$ cat config.mk
export PLATFORM = ihp-sg13g2
export DESIGN_NAME = pfd_tristate
export DESIGN_NICKNAME = d
export VERILOG_FILES = /design/src/rtl/pll_pkg.sv /design/src/rtl/edge_sync.sv /design/src/rtl/pfd_tristate.sv
export SDC_FILE = /design/constraint.sdc
export NUM_CORES = 1
export LEC_CHECK = 0
export ABC_AREA = 0
export ABC_CLOCK_PERIOD_IN_PS = 1000
export BUFFER_PORTS_ARGS = -buffer_cell sg13g2_buf_1
export CORE_AREA = 22 22 85 88
export CTS_CLUSTER_DIAMETER = 80
export DETAILED_ROUTE_END_ITERATION = 10
export DIE_AREA = 0 0 107 110
export PLACE_DENSITY = 0.56
export SYNTH_ARGS = -nofsm -noshare
export SYNTH_HDL_FRONTEND = slang
export SYNTH_SLANG_ARGS = --single-unit
$ cat constraint.sdc
create_clock -name clk -period 1 [get_ports clk]
set_input_delay 0.1 -clock clk [delete_from_list [all_inputs] [get_ports clk]]
set_output_delay 0.1 -clock clk [all_outputs]
set_load 0.005 [all_outputs]
$ cat src/rtl/pll_pkg.sv
// Shared types and default configuration for the PLL phase-frequency detector.
package pll_pkg;

    typedef enum logic [1:0] {
        IDLE = 2'b00,
        UP   = 2'b01,
        DOWN = 2'b10
    } pfd_state_t;

    localparam int unsigned PFD_SYNC_STAGES = 2;
    localparam int unsigned PFD_CNT_W       = 8;
    localparam int unsigned PFD_LOCK_WINDOW = 4;
    localparam int unsigned PFD_LOCK_COUNT  = 64;

endpackage

$ cat src/rtl/edge_sync.sv
// Multi-flop synchronizer followed by a delay flop; flags synchronized rising edges.
module edge_sync #(
    parameter int unsigned STAGES = 2
) (
    input  logic clk,
    input  logic rst_n,
    input  logic i_d,
    output logic o_edge_c
);

    logic [STAGES-1:0] r_sync;
    logic              r_dly;

    always_ff @(posedge clk or negedge rst_n) begin
        if (!rst_n) begin
            r_sync <= '0;
            r_dly  <= 1'b0;
        end else begin
            r_sync <= {r_sync[STAGES-2:0], i_d};
            r_dly  <= r_sync[STAGES-1];
        end
    end

    assign o_edge_c = r_sync[STAGES-1] & ~r_dly;

endmodule

$ cat src/rtl/pfd_tristate.sv
// Tri-state phase-frequency detector with scan chain; lock detector compiled in
// when PFD_LOCK_DETECT_EN is defined.
module pfd_tristate
    import pll_pkg::*;
#(
    parameter int unsigned SYNC_STAGES = PFD_SYNC_STAGES,
    parameter int unsigned CNT_W       = PFD_CNT_W,
    parameter int unsigned LOCK_WINDOW = PFD_LOCK_WINDOW,
    parameter int unsigned LOCK_COUNT  = PFD_LOCK_COUNT
) (
    input  logic clk,
    input  logic rst_n,
    input  logic ref_in,
    input  logic fb_in,
    output logic up,
    output logic down,
    output logic lock,
    input  logic scan_in,
    input  logic scan_en,
    output logic scan_out
);

    localparam int unsigned    CW1     = CNT_W + 1;
    localparam logic [CNT_W-1:0] CNT_MAX = '1;

    logic             w_ref_edge;
    logic             w_fb_edge;
    pfd_state_t       r_state;
    logic [CNT_W-1:0] r_width_cnt;
    logic             r_up;
    logic             r_down;

    edge_sync #(.STAGES(SYNC_STAGES)) u_ref_sync (
        .clk      (clk),
        .rst_n    (rst_n),
        .i_d      (ref_in),
        .o_edge_c (w_ref_edge)
    );

    edge_sync #(.STAGES(SYNC_STAGES)) u_fb_sync (
        .clk      (clk),
        .rst_n    (rst_n),
        .i_d      (fb_in),
        .o_edge_c (w_fb_edge)
    );

    // Detector FSM and pulse-width counter; both become shift stages under scan.
    always_ff @(posedge clk or negedge rst_n) begin
        if (!rst_n) begin
            r_state     <= IDLE;
            r_width_cnt <= '0;
        end else if (scan_en) begin
            r_state     <= pfd_state_t'({r_state[0], scan_in});
            r_width_cnt <= {r_width_cnt[CNT_W-2:0], r_state[1]};
        end else begin
            case (r_state)
                IDLE: begin
                    if (w_ref_edge && !w_fb_edge)      r_state <= UP;
                    else if (w_fb_edge && !w_ref_edge) r_state <= DOWN;
                end
                UP:      if (w_fb_edge)  r_state <= IDLE;
                DOWN:    if (w_ref_edge) r_state <= IDLE;
                default: r_state <= IDLE;
            endcase
            if (r_state == UP || r_state == DOWN)
                r_width_cnt <= (r_width_cnt == CNT_MAX) ? CNT_MAX : r_width_cnt + CNT_W'(1);
            else
                r_width_cnt <= '0;
        end
    end

    always_ff @(posedge clk or negedge rst_n) begin
        if (!rst_n) begin
            r_up   <= 1'b0;
            r_down <= 1'b0;
        end else begin
            r_up   <= (r_state == UP);
            r_down <= (r_state == DOWN);
        end
    end

    assign up   = r_up;
    assign down = r_down;

`ifdef PFD_LOCK_DETECT_EN
    localparam logic [CNT_W-1:0] LOCK_TGT = CNT_W'(LOCK_COUNT);

    logic             w_compare;
    logic             w_in_window;
    logic [CW1-1:0]   w_width;
    logic [CNT_W-1:0] w_lock_inc;
    logic [CNT_W-1:0] r_lock_cnt;
    logic             r_lock;

    // Width of the pulse ending this cycle is the cycles spent in UP/DOWN so far plus this one.
    always_comb begin
        w_compare   = 1'b0;
        w_width     = CW1'(r_width_cnt) + CW1'(1);
        w_in_window = 1'b0;
        w_lock_inc  = (r_lock_cnt >= LOCK_TGT) ? LOCK_TGT : r_lock_cnt + CNT_W'(1);
        case (r_state)
            IDLE:    w_compare = w_ref_edge & w_fb_edge;
            UP:      w_compare = w_fb_edge;
            DOWN:    w_compare = w_ref_edge;
            default: w_compare = 1'b0;
        endcase
        if (r_state == IDLE) w_in_window = 1'b1;
        else                 w_in_window = (w_width <= CW1'(LOCK_WINDOW));
    end

    always_ff @(posedge clk or negedge rst_n) begin
        if (!rst_n) begin
            r_lock_cnt <= '0;
            r_lock     <= 1'b0;
        end else if (scan_en) begin
            r_lock_cnt <= {r_lock_cnt[CNT_W-2:0], r_width_cnt[CNT_W-1]};
            r_lock     <= r_lock_cnt[CNT_W-1];
        end else if (w_compare) begin
            if (w_in_window) begin
                r_lock_cnt <= w_lock_inc;
                r_lock     <= (w_lock_inc == LOCK_TGT);
            end else begin
                r_lock_cnt <= '0;
                r_lock     <= 1'b0;
            end
        end
    end

    assign lock     = r_lock;
    assign scan_out = r_lock;
`else
    logic w_unused_cfg;
    assign w_unused_cfg = |{CW1'(LOCK_WINDOW), CW1'(LOCK_COUNT)};
    assign lock         = 1'b0;
    assign scan_out     = r_width_cnt[CNT_W-1];
`endif

endmodule

==> flow_summary_export.csv, run 1 <==
group,metric,value,unit
status,status,"complete, no violations",
layout,fin_util,39.11,%
clock_tree,post-cts-setup-buffers,0,
critical_path,critPathBufInv,0,
sta,post-route-period-util,91.76,%
critical_path,cp-endpoint,"r_width_cnt[6]",
critical_path,worstSetupPathType,"flop to flop",
power_and_ir_drop,p_per_area,917.3,mW/mm^2
floorplan,die_w,107,um
critical_path,cp_slowest_cell,"dfrbpq_2",
sta,fin_tns_setup,0,ns
floorplan,die-area,0.01177,sq mm
clock_tree,cts.sinks,18,
critical_path,r2r_cells,4,
global_route,grt_pass1_vias,588,
floorplan,rows,17,
critical_path,crit_chain,"and4_2 -> and3_2 -> o21ai_1 -> o21ai_1",
synthesis,ys_types,21,
routing,wl,2093,um
floorplan,ios,10,
layout,antenna_cells,0,
critical_path,crit_required,1.05,ns
routing,wl_per_cell,21.80,um
critical_path,r2r_slack,0.08,ns
routing,drt_iter0_drc,62,
sta,drv_fanout,0,
critical_path,timing.rr.end,"r_width_cnt[6]",
place,place_congestion,0.4843,
sta,relSlewSlack,94.04,%
critical_path,timing.rr.start,"r_width_cnt[0]",
clock_tree,cts_buffers,5,
synthesis,ys_seq_elements,18,
power_and_ir_drop,leakagePower,158.6,nW
clock_tree,max-clock-path-buffers,2,
routing,route.detailed.drc,0,
synthesis,yosysWarnings,1,
routing,drt-vias-per-instance,5.885,
layout,final_common_cell,"dfrbpq_1",
floorplan,start_util,34.67,%
global_route,grt_max_degree,8,
routing,drtAntennaViolNets,0,
critical_path,cpMostUsedCell,"o21ai_1",
synthesis,synthesis.nets,81,
min_path,hold_class,"input port to flop",
global_route,antenna_found_initial,0,
sta,clock_skew,0.008352,ns
critical_path,max_stage_delay,0.22,ns
run,drv_cap,0,
layout,drive_gt1_share,11.46,%
power_and_ir_drop,max-vdd-ir-drop,5.083,mV
clock_tree,cts-root-buf,"buf_2",
routing,dr_total_vias,565,
critical_path,cp_top_family,"simple AND/OR/NAND/NOR gates",
sta,layout_min_cycle_time,0.9176,ns
synthesis,seq_area_frac_synth,62.95,%
place,port-buffer-count,8,
global_route,grt_overflow,0,
sta,rsz0062_at_grt,"no",
sta,hold_violations,0,
routing,drt_pass1_iterations,4,
floorplan,die_y,110,um
sta,fmax,1.090,GHz
critical_path,crit_start,"r_width_cnt[0]",
critical_path,crit_fanout,6,
floorplan,core_area,0.004041,sq mm
clock_tree,cts_tree,"built",
clock_tree,clk_latency,0.19,ns
place,place_area,0.001490,sq mm
critical_path,crit_cells,4,
critical_path,crit_path_start_kind,"flop",
sta,drv_slew,0,
clock_tree,h-tree-depth,2,
global_route,grt_pass1_wl,3348,um
layout,final_cell_mix,"17 x dfrbpq_1, 16 x o21ai_1, 12 x buf_1",
synthesis,avgSynthCellArea,18.68,sq um
place,post-dp-hpwl,1549,um
floorplan,nWellTaps,0,
global_route,track_usage,2.759,%
sta,setup_viol,0,
critical_path,arrival,0.97,ns
synthesis,synth_cells,75,
sta,worst_pin_slew,0.1494,ns
layout,fin_area,0.001580,sq mm
layout,area_growth_syn_to_layout,12.82,%
critical_path,end_kind,"flop",
layout,nets,102,
synthesis,syn_area,0.001401,sq mm
clock_tree,clkSlewWorstSetupHoldPaths,0.06,ns
worst min path at each step:
stage / start / cells after the start / slack (ns) / end
after floorplan: fb_in / 0 / 0.13 / u_fb_sync.r_sync[0]
after global placement: u_fb_sync.r_sync[0] / 0 / 0.18 / u_fb_sync.r_sync[1]
after detailed placement: fb_in / 1 / 0.19 / u_fb_sync.r_sync[0]
after CTS: scan_in / 3 / 0.06 / r_state[0]
after global routing: scan_in / 3 / 0.06 / r_state[0]
final: scan_in / 3 / 0.07 / r_state[0]
state kept, by name, summed over array words and instances, names as in the netlist:
signal,count
u_fb_sync.r_sync,2
r_width_cnt,8
up,1
down,1
u_fb_sync.r_dly,1
u_ref_sync.r_sync,2
r_state,2
u_ref_sync.r_dly,1
Yosys cell counts (all sizes together):
| cell | n | area, sq um |
|---|---|---|
| a21o | 2 | 25.40 |
| nand3 | 2 | 18.14 |
| a21oi | 4 | 36.29 |
| buf | 2 | 16.33 |
| nor2 | 4 | 32.66 |
| and4 | 2 | 30.84 |
| xnor2 | 2 | 29.03 |
| dfrbpq | 18 | 881.8 |
| a221oi | 1 | 14.52 |
| and3 | 2 | 25.40 |
| and2 | 3 | 27.22 |
| inv | 7 | 38.10 |
| nand2 | 6 | 43.55 |
| nor2b | 2 | 18.14 |
| tielo | 1 | 7.258 |
| o21ai | 16 | 145.2 |
| nor4 | 1 | 10.89 |
report_power, final:
| part | internal (mW) | switching, mW |
|---|---|---|
| Clock | 0.105 | 0.155 |
| Combinational | 0.0508 | 0.0662 |
| Sequential | 1.04 | 0.0299 |
per-layer routing:
metal   vias to the layer above  wire length (um)  global-route usage, %  share of wire [%]
Metal1                      308                 -                      -                  -
Metal3                       14               996                  5.127                 48
Metal5                        -                 0                      0                  0
Metal2                      243              1045                  5.964                 50
Metal4                        0                50                      0                2.4
area by class of cell:
type	count	area, sq um
Clock buffer	5	45.36
Inverter	7	38.10
Clock inverter	2	10.89
Tie cell	1	7.258
Fill cell	260	2460
Sequential cell	18	883.6
Timing Repair Buffer	16	137.9
Multi-Input combinational cell	47	457.2
metrics by stage:
stage	hold slack [ns]	cells	worst slack (ns)	power, mW
4_1_cts	0.05875	96	0.04246	1.461
2_1_floorplan	0.1322	75	0.1562	1.149
6_report	0.07090	96	0.08237	1.450
5_1_grt	0.06127	96	0.02589	1.513
3_5_place_dp	0.1877	87	0.07885	1.198
3_3_place_gp	0.1842	87	0.1090	1.197
worst min-delay path, stage by stage:
cell,delay (ns)
buf_1,0.05
nand2_1,0.03
o21ai_1,0.04
cells by family (layout without fill, tap and decap cells):
group,count (synthesis),after routing,synth area share (%)
XOR/XNOR,2,2,2.073
buffers and inverters,9,30,3.886
AO/OA/AOI/OAI,23,23,15.80
flip-flops,18,18,62.95
AND/OR/NAND/NOR,22,22,14.77
other,1,1,0.5181
repair_timing:
action | in CTS | in global routing
hold buffers | 2 | 0
endpoints found under the setup margin | 0 | 1
resized for setup | 0 | 1
endpoints found under the hold margin | 2 | 0
Note: power is estimated with default switching activity, not from simulation.
==> run 2: changes to the inputs <==
--- a/config.mk
+++ b/config.mk
@@ -6,13 +6,13 @@
 export NUM_CORES = 1
 export LEC_CHECK = 0
 export ABC_AREA = 0
-export ABC_CLOCK_PERIOD_IN_PS = 1000
+export ABC_CLOCK_PERIOD_IN_PS = 800
 export BUFFER_PORTS_ARGS = -buffer_cell sg13g2_buf_1
 export CORE_AREA = 22 22 85 88
 export CTS_CLUSTER_DIAMETER = 80
 export DETAILED_ROUTE_END_ITERATION = 10
 export DIE_AREA = 0 0 107 110
-export PLACE_DENSITY = 0.56
+export PLACE_DENSITY = 0.58
 export SYNTH_ARGS = -nofsm -noshare
 export SYNTH_HDL_FRONTEND = slang
 export SYNTH_SLANG_ARGS = --single-unit
==> constraint.sdc (replaced) <==
create_clock -name clk -period 0.8 [get_ports clk]
set_input_delay 0.08 -clock clk [delete_from_list [all_inputs] [get_ports clk]]
set_output_delay 0.08 -clock clk [all_outputs]
set_load 0.005 [all_outputs]
==> run 2 against run 1 <==
Effect of this change:
- the flow now finishes with violations (setup timing)
- critical path depth did not move
- core utilization grew 4.8 points
- hold slack lost 0.026 ns
- final cell count increased by 21%
- sequential share of layout area decreased by 5.9 points
- count of clock-buffer cells in the layout up 1
- sequential power is 24% higher
- first-iteration DRC count is 1.6% lower
- clock power grew 33%
- sequential cell count is the same
- largest power group unchanged
==> flow_summary_export.csv, run 2 (synthesis results as in run 1) <==
group,metric,value,unit
floorplan,nWellTaps,0,
routing,dr_total_vias,633,
floorplan,die_y,110,um
sta,rsz0062_at_grt,"yes",
critical_path,end_kind,"flop",
layout,final-instance-count-excl-fill,116,
power_and_ir_drop,p_per_area,1080,mW/mm^2
critical_path,crit_fanout,4,
sta,setup_viol,7,
layout,final_common_cell,"buf_1",
sta,relSlewSlack,94.43,%
layout,largest_register_ffs,8,
global_route,grt_pass1_wl,3592,um
clock_tree,cts-root-buf,"buf_2",
layout,seqCellArea,889.1,sq um
sta,fin_ws,-0.03778,ns
power_and_ir_drop,switching_share,18.01,%
layout,n_fill_cell,266,
sta,clock_skew,0.007209,ns
power_and_ir_drop,power_frac_comb,12.6,%
global_route,track_usage,2.992,%
place,placed_cells,99,
sta,hold_violations,0,
layout,nets,121,
status,status,"finished with violations",
global_route,grt_pass1_vias,599,
clock_tree,max-clock-path-buffers,2,
floorplan,start_util,34.67,%
min_path,hold_class,"input port to flop",
power_and_ir_drop,seqPwrFrac,69.4,%
routing,drt-vias-per-instance,5.457,
floorplan,rows,17,
power_and_ir_drop,p_int,1.573,mW
routing,drt_pass1_iterations,4,
clock_tree,h-tree-depth,2,
routing,drt_iter0_drc,61,
run,drv_cap,0,
power_and_ir_drop,p_switching,0.3456,mW
clock_tree,clkSlewWorstSetupHoldPaths,0.06,ns
clock_tree,cts.sinks,18,
layout,top_register,"r_width_cnt",
sta,post-route-period-util,104.7,%
power_and_ir_drop,leakagePower,146.1,nW
routing,route.detailed.drc,0,
layout,area_growth_syn_to_layout,26.81,%
global_route,antenna_found_initial,0,
layout,drive_gt1_share,18.10,%
clock_tree,cts_tree,"built",
sta,layout_min_cycle_time,0.8378,ns
floorplan,die_w,107,um
layout,multi_input_area,464.5,sq um
routing,wl_per_cell,20.35,um
sta,holdWs,0.04515,ns
power_and_ir_drop,p_clk_share,18.0,%
floorplan,die-area,0.01177,sq mm
place,post-dp-hpwl,1654,um
status,violations,"setup timing",
place,pre_cts_slack,-0.01440,ns
sta,drv_slew,0,
layout,final_cell_mix,"27 x buf_1, 16 x o21ai_1, 14 x dfrbpq_1",
routing,wl,2361,um
clock_tree,cts_buffers,5,
floorplan,core_area,0.004041,sq mm
power_and_ir_drop,max-vdd-ir-drop,6.759,mV
sta,worst_pin_slew,0.1396,ns
sta,drv_fanout,0,
floorplan,ios,10,
layout,antenna_cells,0,
clock_tree,clk_latency,0.20,ns
global_route,grt_overflow,0,
critical_path,worstSetupPathType,"flop to flop",
sta,fmax,1.194,GHz
routing,drtAntennaViolNets,0,
global_route,grt_max_degree,9,
sta,fin_tns_setup,-0.1404,ns
place,port-buffer-count,8,
critical_path,crit_required,0.86,ns
place,place_congestion,0.4838,
critical_path,arrival,0.89,ns
critical_path,crit_path_start_kind,"flop",
run 2: worst paths after layout:
kind / from / endpoint / slack (ns) / cells after the start
worst max-delay path: r_width_cnt[2] / r_width_cnt[5] / -0.04 / 4
worst min-delay path: scan_in / r_state[0] / 0.05 / 3
worst max register to register: r_width_cnt[2] / r_width_cnt[5] / -0.04 / 4
worst min register to register: u_fb_sync.r_sync[0] / u_fb_sync.r_sync[1] / 0.20 / 0
max in group asynchronous: rst_n / u_ref_sync.r_sync[0] / 0.47 / 2
min in group asynchronous: rst_n / u_fb_sync.r_sync[1] / 0.13 / 1
run 2: layer usage:
metal | share of wire [%] | up-vias | routed length, um | GRT usage [%]
Metal5 | 0 | - | 0 | 0
Metal4 | 2.8 | 0 | 65 | 0
Metal3 | 43 | 17 | 1022 | 4.809
Metal2 | 54 | 269 | 1273 | 7.435
Metal1 | - | 347 | - | -
run 2: repair_timing:
action / CTS / global route
gates resized for setup: 3 / 4
gates cloned: 0 / 0
hold buffers: 2 / 0
endpoints found under the setup margin: 7 / 8
setup buffers: 5 / 3
hold endpoints to repair: 2 / 0
pin swaps: 6 / 11
run 2: area by class of cell:
| cell class | instances | share of cell area (%) |
|---|---|---|
| Timing Repair Buffer | 35 | 17.67 |
| Clock inverter | 2 | 0.6129 |
| Tie cell | 1 | 0.4086 |
| Clock buffer | 6 | 2.962 |
| Sequential cell | 18 | 50.05 |
| Multi-Input combinational cell | 47 | 26.15 |
| Inverter | 7 | 2.145 |
run 2: stage by stage:
| step | area, sq um | util (%) | power, mW |
|---|---|---|---|
| 2_1_floorplan | 1408 | - | 1.445 |
| 4_1_cts | 1742 | 43.11 | 1.904 |
| 5_1_grt | 1776 | 43.96 | 2.001 |
| 6_report | 1776 | 43.96 | 1.919 |
| 3_5_place_dp | 1588 | 39.29 | 1.535 |
| 3_3_place_gp | 1588 | 39.29 | 1.531 |
run 2: worst max-delay path: stages, from the launching register on:
cell	delay [ns]
dfrbpq_1	0.20
and4_2	0.20
buf_2	0.08
o21ai_1	0.05
a221oi_1	0.16
run 2: power groups by stage:
stage	Clock, mW	Sequential (mW)	Combinational [mW]
2_1_floorplan	0	1.36	0.0846
3_3_place_gp	0	1.35	0.185
3_5_place_dp	0	1.35	0.186
4_1_cts	0.361	1.33	0.217
5_1_grt	0.402	1.33	0.266
6_report	0.345	1.33	0.242
==> run 3: changes to the inputs <==
--- a/config.mk
+++ b/config.mk
@@ -13,6 +13,7 @@
 export DETAILED_ROUTE_END_ITERATION = 10
 export DIE_AREA = 0 0 107 110
 export PLACE_DENSITY = 0.58
+export SETUP_SLACK_MARGIN = 0.2
 export SYNTH_ARGS = -nofsm -noshare
 export SYNTH_HDL_FRONTEND = slang
 export SYNTH_SLANG_ARGS = --single-unit
==> run 3 against run 2 <==
Effect of this change:
- the flow still finishes with violations (setup timing)
- hold slack better by 0.021 ns
- core utilization increased by 0.76 points
- via count is 1.4% lower
- register-to-register slack about the same
- final cell count unchanged
- sequential power hardly changed
- die area stayed put
- sequential cell count is the same
- fmax shrank 0.90%
==> flow_summary_export.csv, run 3 (synthesis results as in run 1) <==
group,metric,value,unit
routing,wl,2345,um
routing,route.detailed.drc,0,
layout,top_register,"r_width_cnt",
layout,fin_area,0.001807,sq mm
clock_tree,cts_buffers,5,
layout,final_cell_mix,"21 x buf_1, 16 x o21ai_1, 16 x buf_2",
sta,rsz0062_at_grt,"yes",
routing,wl_per_cell,20.22,um
critical_path,crit_fanout,4,
critical_path,r2r_cells,4,
power_and_ir_drop,leakagePower,149.8,nW
floorplan,die-area,0.01177,sq mm
floorplan,die_y,110,um
layout,largest_register_ffs,8,
clock_tree,clk_latency,0.18,ns
sta,worst_pin_slew,0.1350,ns
clock_tree,cts-root-buf,"buf_2",
routing,wirelength_metal2,1304,um
layout,area_growth_syn_to_layout,29.02,%
critical_path,cp_top_family,"simple AND/OR/NAND/NOR gates",
status,status,"finished with violations",
min_path,hold_class,"input port to flop",
critical_path,crit_path_start_kind,"flop",
critical_path,cpMostUsedCell,"o21ai_1",
floorplan,start_util,34.67,%
layout,fin_util,44.72,%
sta,hold_violations,0,
layout,multi_input_area,480.8,sq um
clock_tree,cts.sinks,18,
place,pre_cts_slack,-0.01646,ns
floorplan,rows,17,
critical_path,r2r_slack,-0.05,ns
sta,layout_min_cycle_time,0.8454,ns
layout,nets,121,
min_path,hold_depth,3,
status,violations,"setup timing",
global_route,grt_overflow,0,
layout,final_common_cell,"buf_1",
critical_path,cp_slowest_cell,"dfrbpq_2",
floorplan,core_area,0.004041,sq mm
floorplan,die_w,107,um
clock_tree,cts_tree,"built",
place,placed_cells,100,
routing,dr_total_vias,624,
clock_tree,max-clock-path-buffers,2,
critical_path,max_stage_delay,0.20,ns
place,post-dp-hpwl,1720,um
sta,holdWs,0.06581,ns
power_and_ir_drop,p_per_area,1054,mW/mm^2
layout,final-instance-count-excl-fill,116,
layout,antenna_cells,0,
clock_tree,h-tree-depth,2,
sta,fin_ws,-0.04540,ns
sta,drv_fanout,0,
critical_path,timing.rr.end,"r_width_cnt[6]",
sta,fin_tns_setup,-0.1207,ns
critical_path,end_kind,"flop",
place,place_area,0.001602,sq mm
critical_path,crit_required,0.86,ns
power_and_ir_drop,power,1.906,mW
global_route,antenna_found_initial,0,
sta,drv_slew,0,
global_route,track_usage,3.109,%
routing,drtAntennaViolNets,0,
place,port-buffer-count,8,
critical_path,worstSetupPathType,"flop to flop",
critical_path,timing.rr.start,"r_width_cnt[1]",
routing,drt_pass1_iterations,4,
routing,drt_iter0_drc,28,
min_path,holdCritStartpoint,"scan_in",
critical_path,arrival,0.91,ns
routing,drt-vias-per-instance,5.379,
global_route,grt_pass1_wl,3765,um
routing,wl_metal4,71,um
sta,clock_skew,0.004238,ns
power_and_ir_drop,max-vdd-ir-drop,6.520,mV
critical_path,critPathBufInv,0,
clock_tree,clkSlewWorstSetupHoldPaths,0.06,ns
sta,relSlewSlack,94.62,%
floorplan,nWellTaps,0,
global_route,grt_max_degree,8,
layout,drive_gt1_share,26.72,%
run,drv_cap,0,
floorplan,ios,10,
layout,seqCellArea,892.7,sq um
critical_path,crit_chain,"and4_2 -> and3_2 -> o21ai_1 -> o21ai_1",
sta,post-route-period-util,105.7,%
place,place_congestion,0.4809,
global_route,grt_pass1_vias,643,
min_path,whs_endpoint,"r_state[0]",
sta,fmax,1.183,GHz
layout,n_fill_cell,245,
sta,setup_viol,5,
routing,dr_wl_metal3,969,um
[run 3: cell types whose count changed in the layout (fill, tap and decap cells not counted), moves of 2 or more]
cell,previous run,this run
dfrbpq_2,4,6
buf_1,27,21
dfrbpq_1,14,12
buf_2,10,16
[run 3: tightest hold or removal path: cells and delay by family]
kind                   cells  cell delay (ns)
and+or+nand+nor            1             0.04
buffers and inverters      1             0.05
AOI/OAI and AO/OA          1             0.05
[run 3: repair_timing]
item                                    4_1_cts  5_1_grt
endpoints found under the setup margin       11       11
endpoints found under the hold margin         2        0
gates resized for setup                       7        7
setup buffers                                 4        2
cloned                                        0        0
pin swaps                                     3        5
hold buffers                                  2        0
[run 3: worst max path at each step]
stage	start	endpoint	slack (ns)	cells past startpoint
after floorplan	r_width_cnt[1]	r_width_cnt[6]	-0.007	4
after global routing	r_width_cnt[3]	r_width_cnt[6]	-0.11	4
after CTS	r_width_cnt[0]	r_width_cnt[7]	-0.03	4
after global placement	r_width_cnt[0]	r_width_cnt[6]	-0.02	4
final	r_width_cnt[1]	r_width_cnt[6]	-0.05	4
after detailed placement	r_state[1]	r_width_cnt[2]	-0.02	5
[run 3: where the power goes]
group	internal, mW	switching, mW
combinational	0.112	0.120
sequential	1.31	0.0246
clock	0.146	0.194
total	1.57	0.338
[run 3: cell type report]
class | count | share of cell area (%)
inverters | 7 | 2.108
multi-input cells | 47 | 26.61
repair buffers | 35 | 17.97
clock inverters | 2 | 0.6024
flip-flops and latches | 18 | 49.40
clock buffers | 6 | 2.912
tie cells | 1 | 0.4016
[run 3: metal layers]
metal / part of all wire, % / GRT usage, % / up-vias
Metal5: 0 / 0 / -
Metal4: 3.0 / 0 / 0
Metal3: 41 / 4.777 / 14
Metal2: 56 / 8.007 / 264
Metal1: - / - / 346
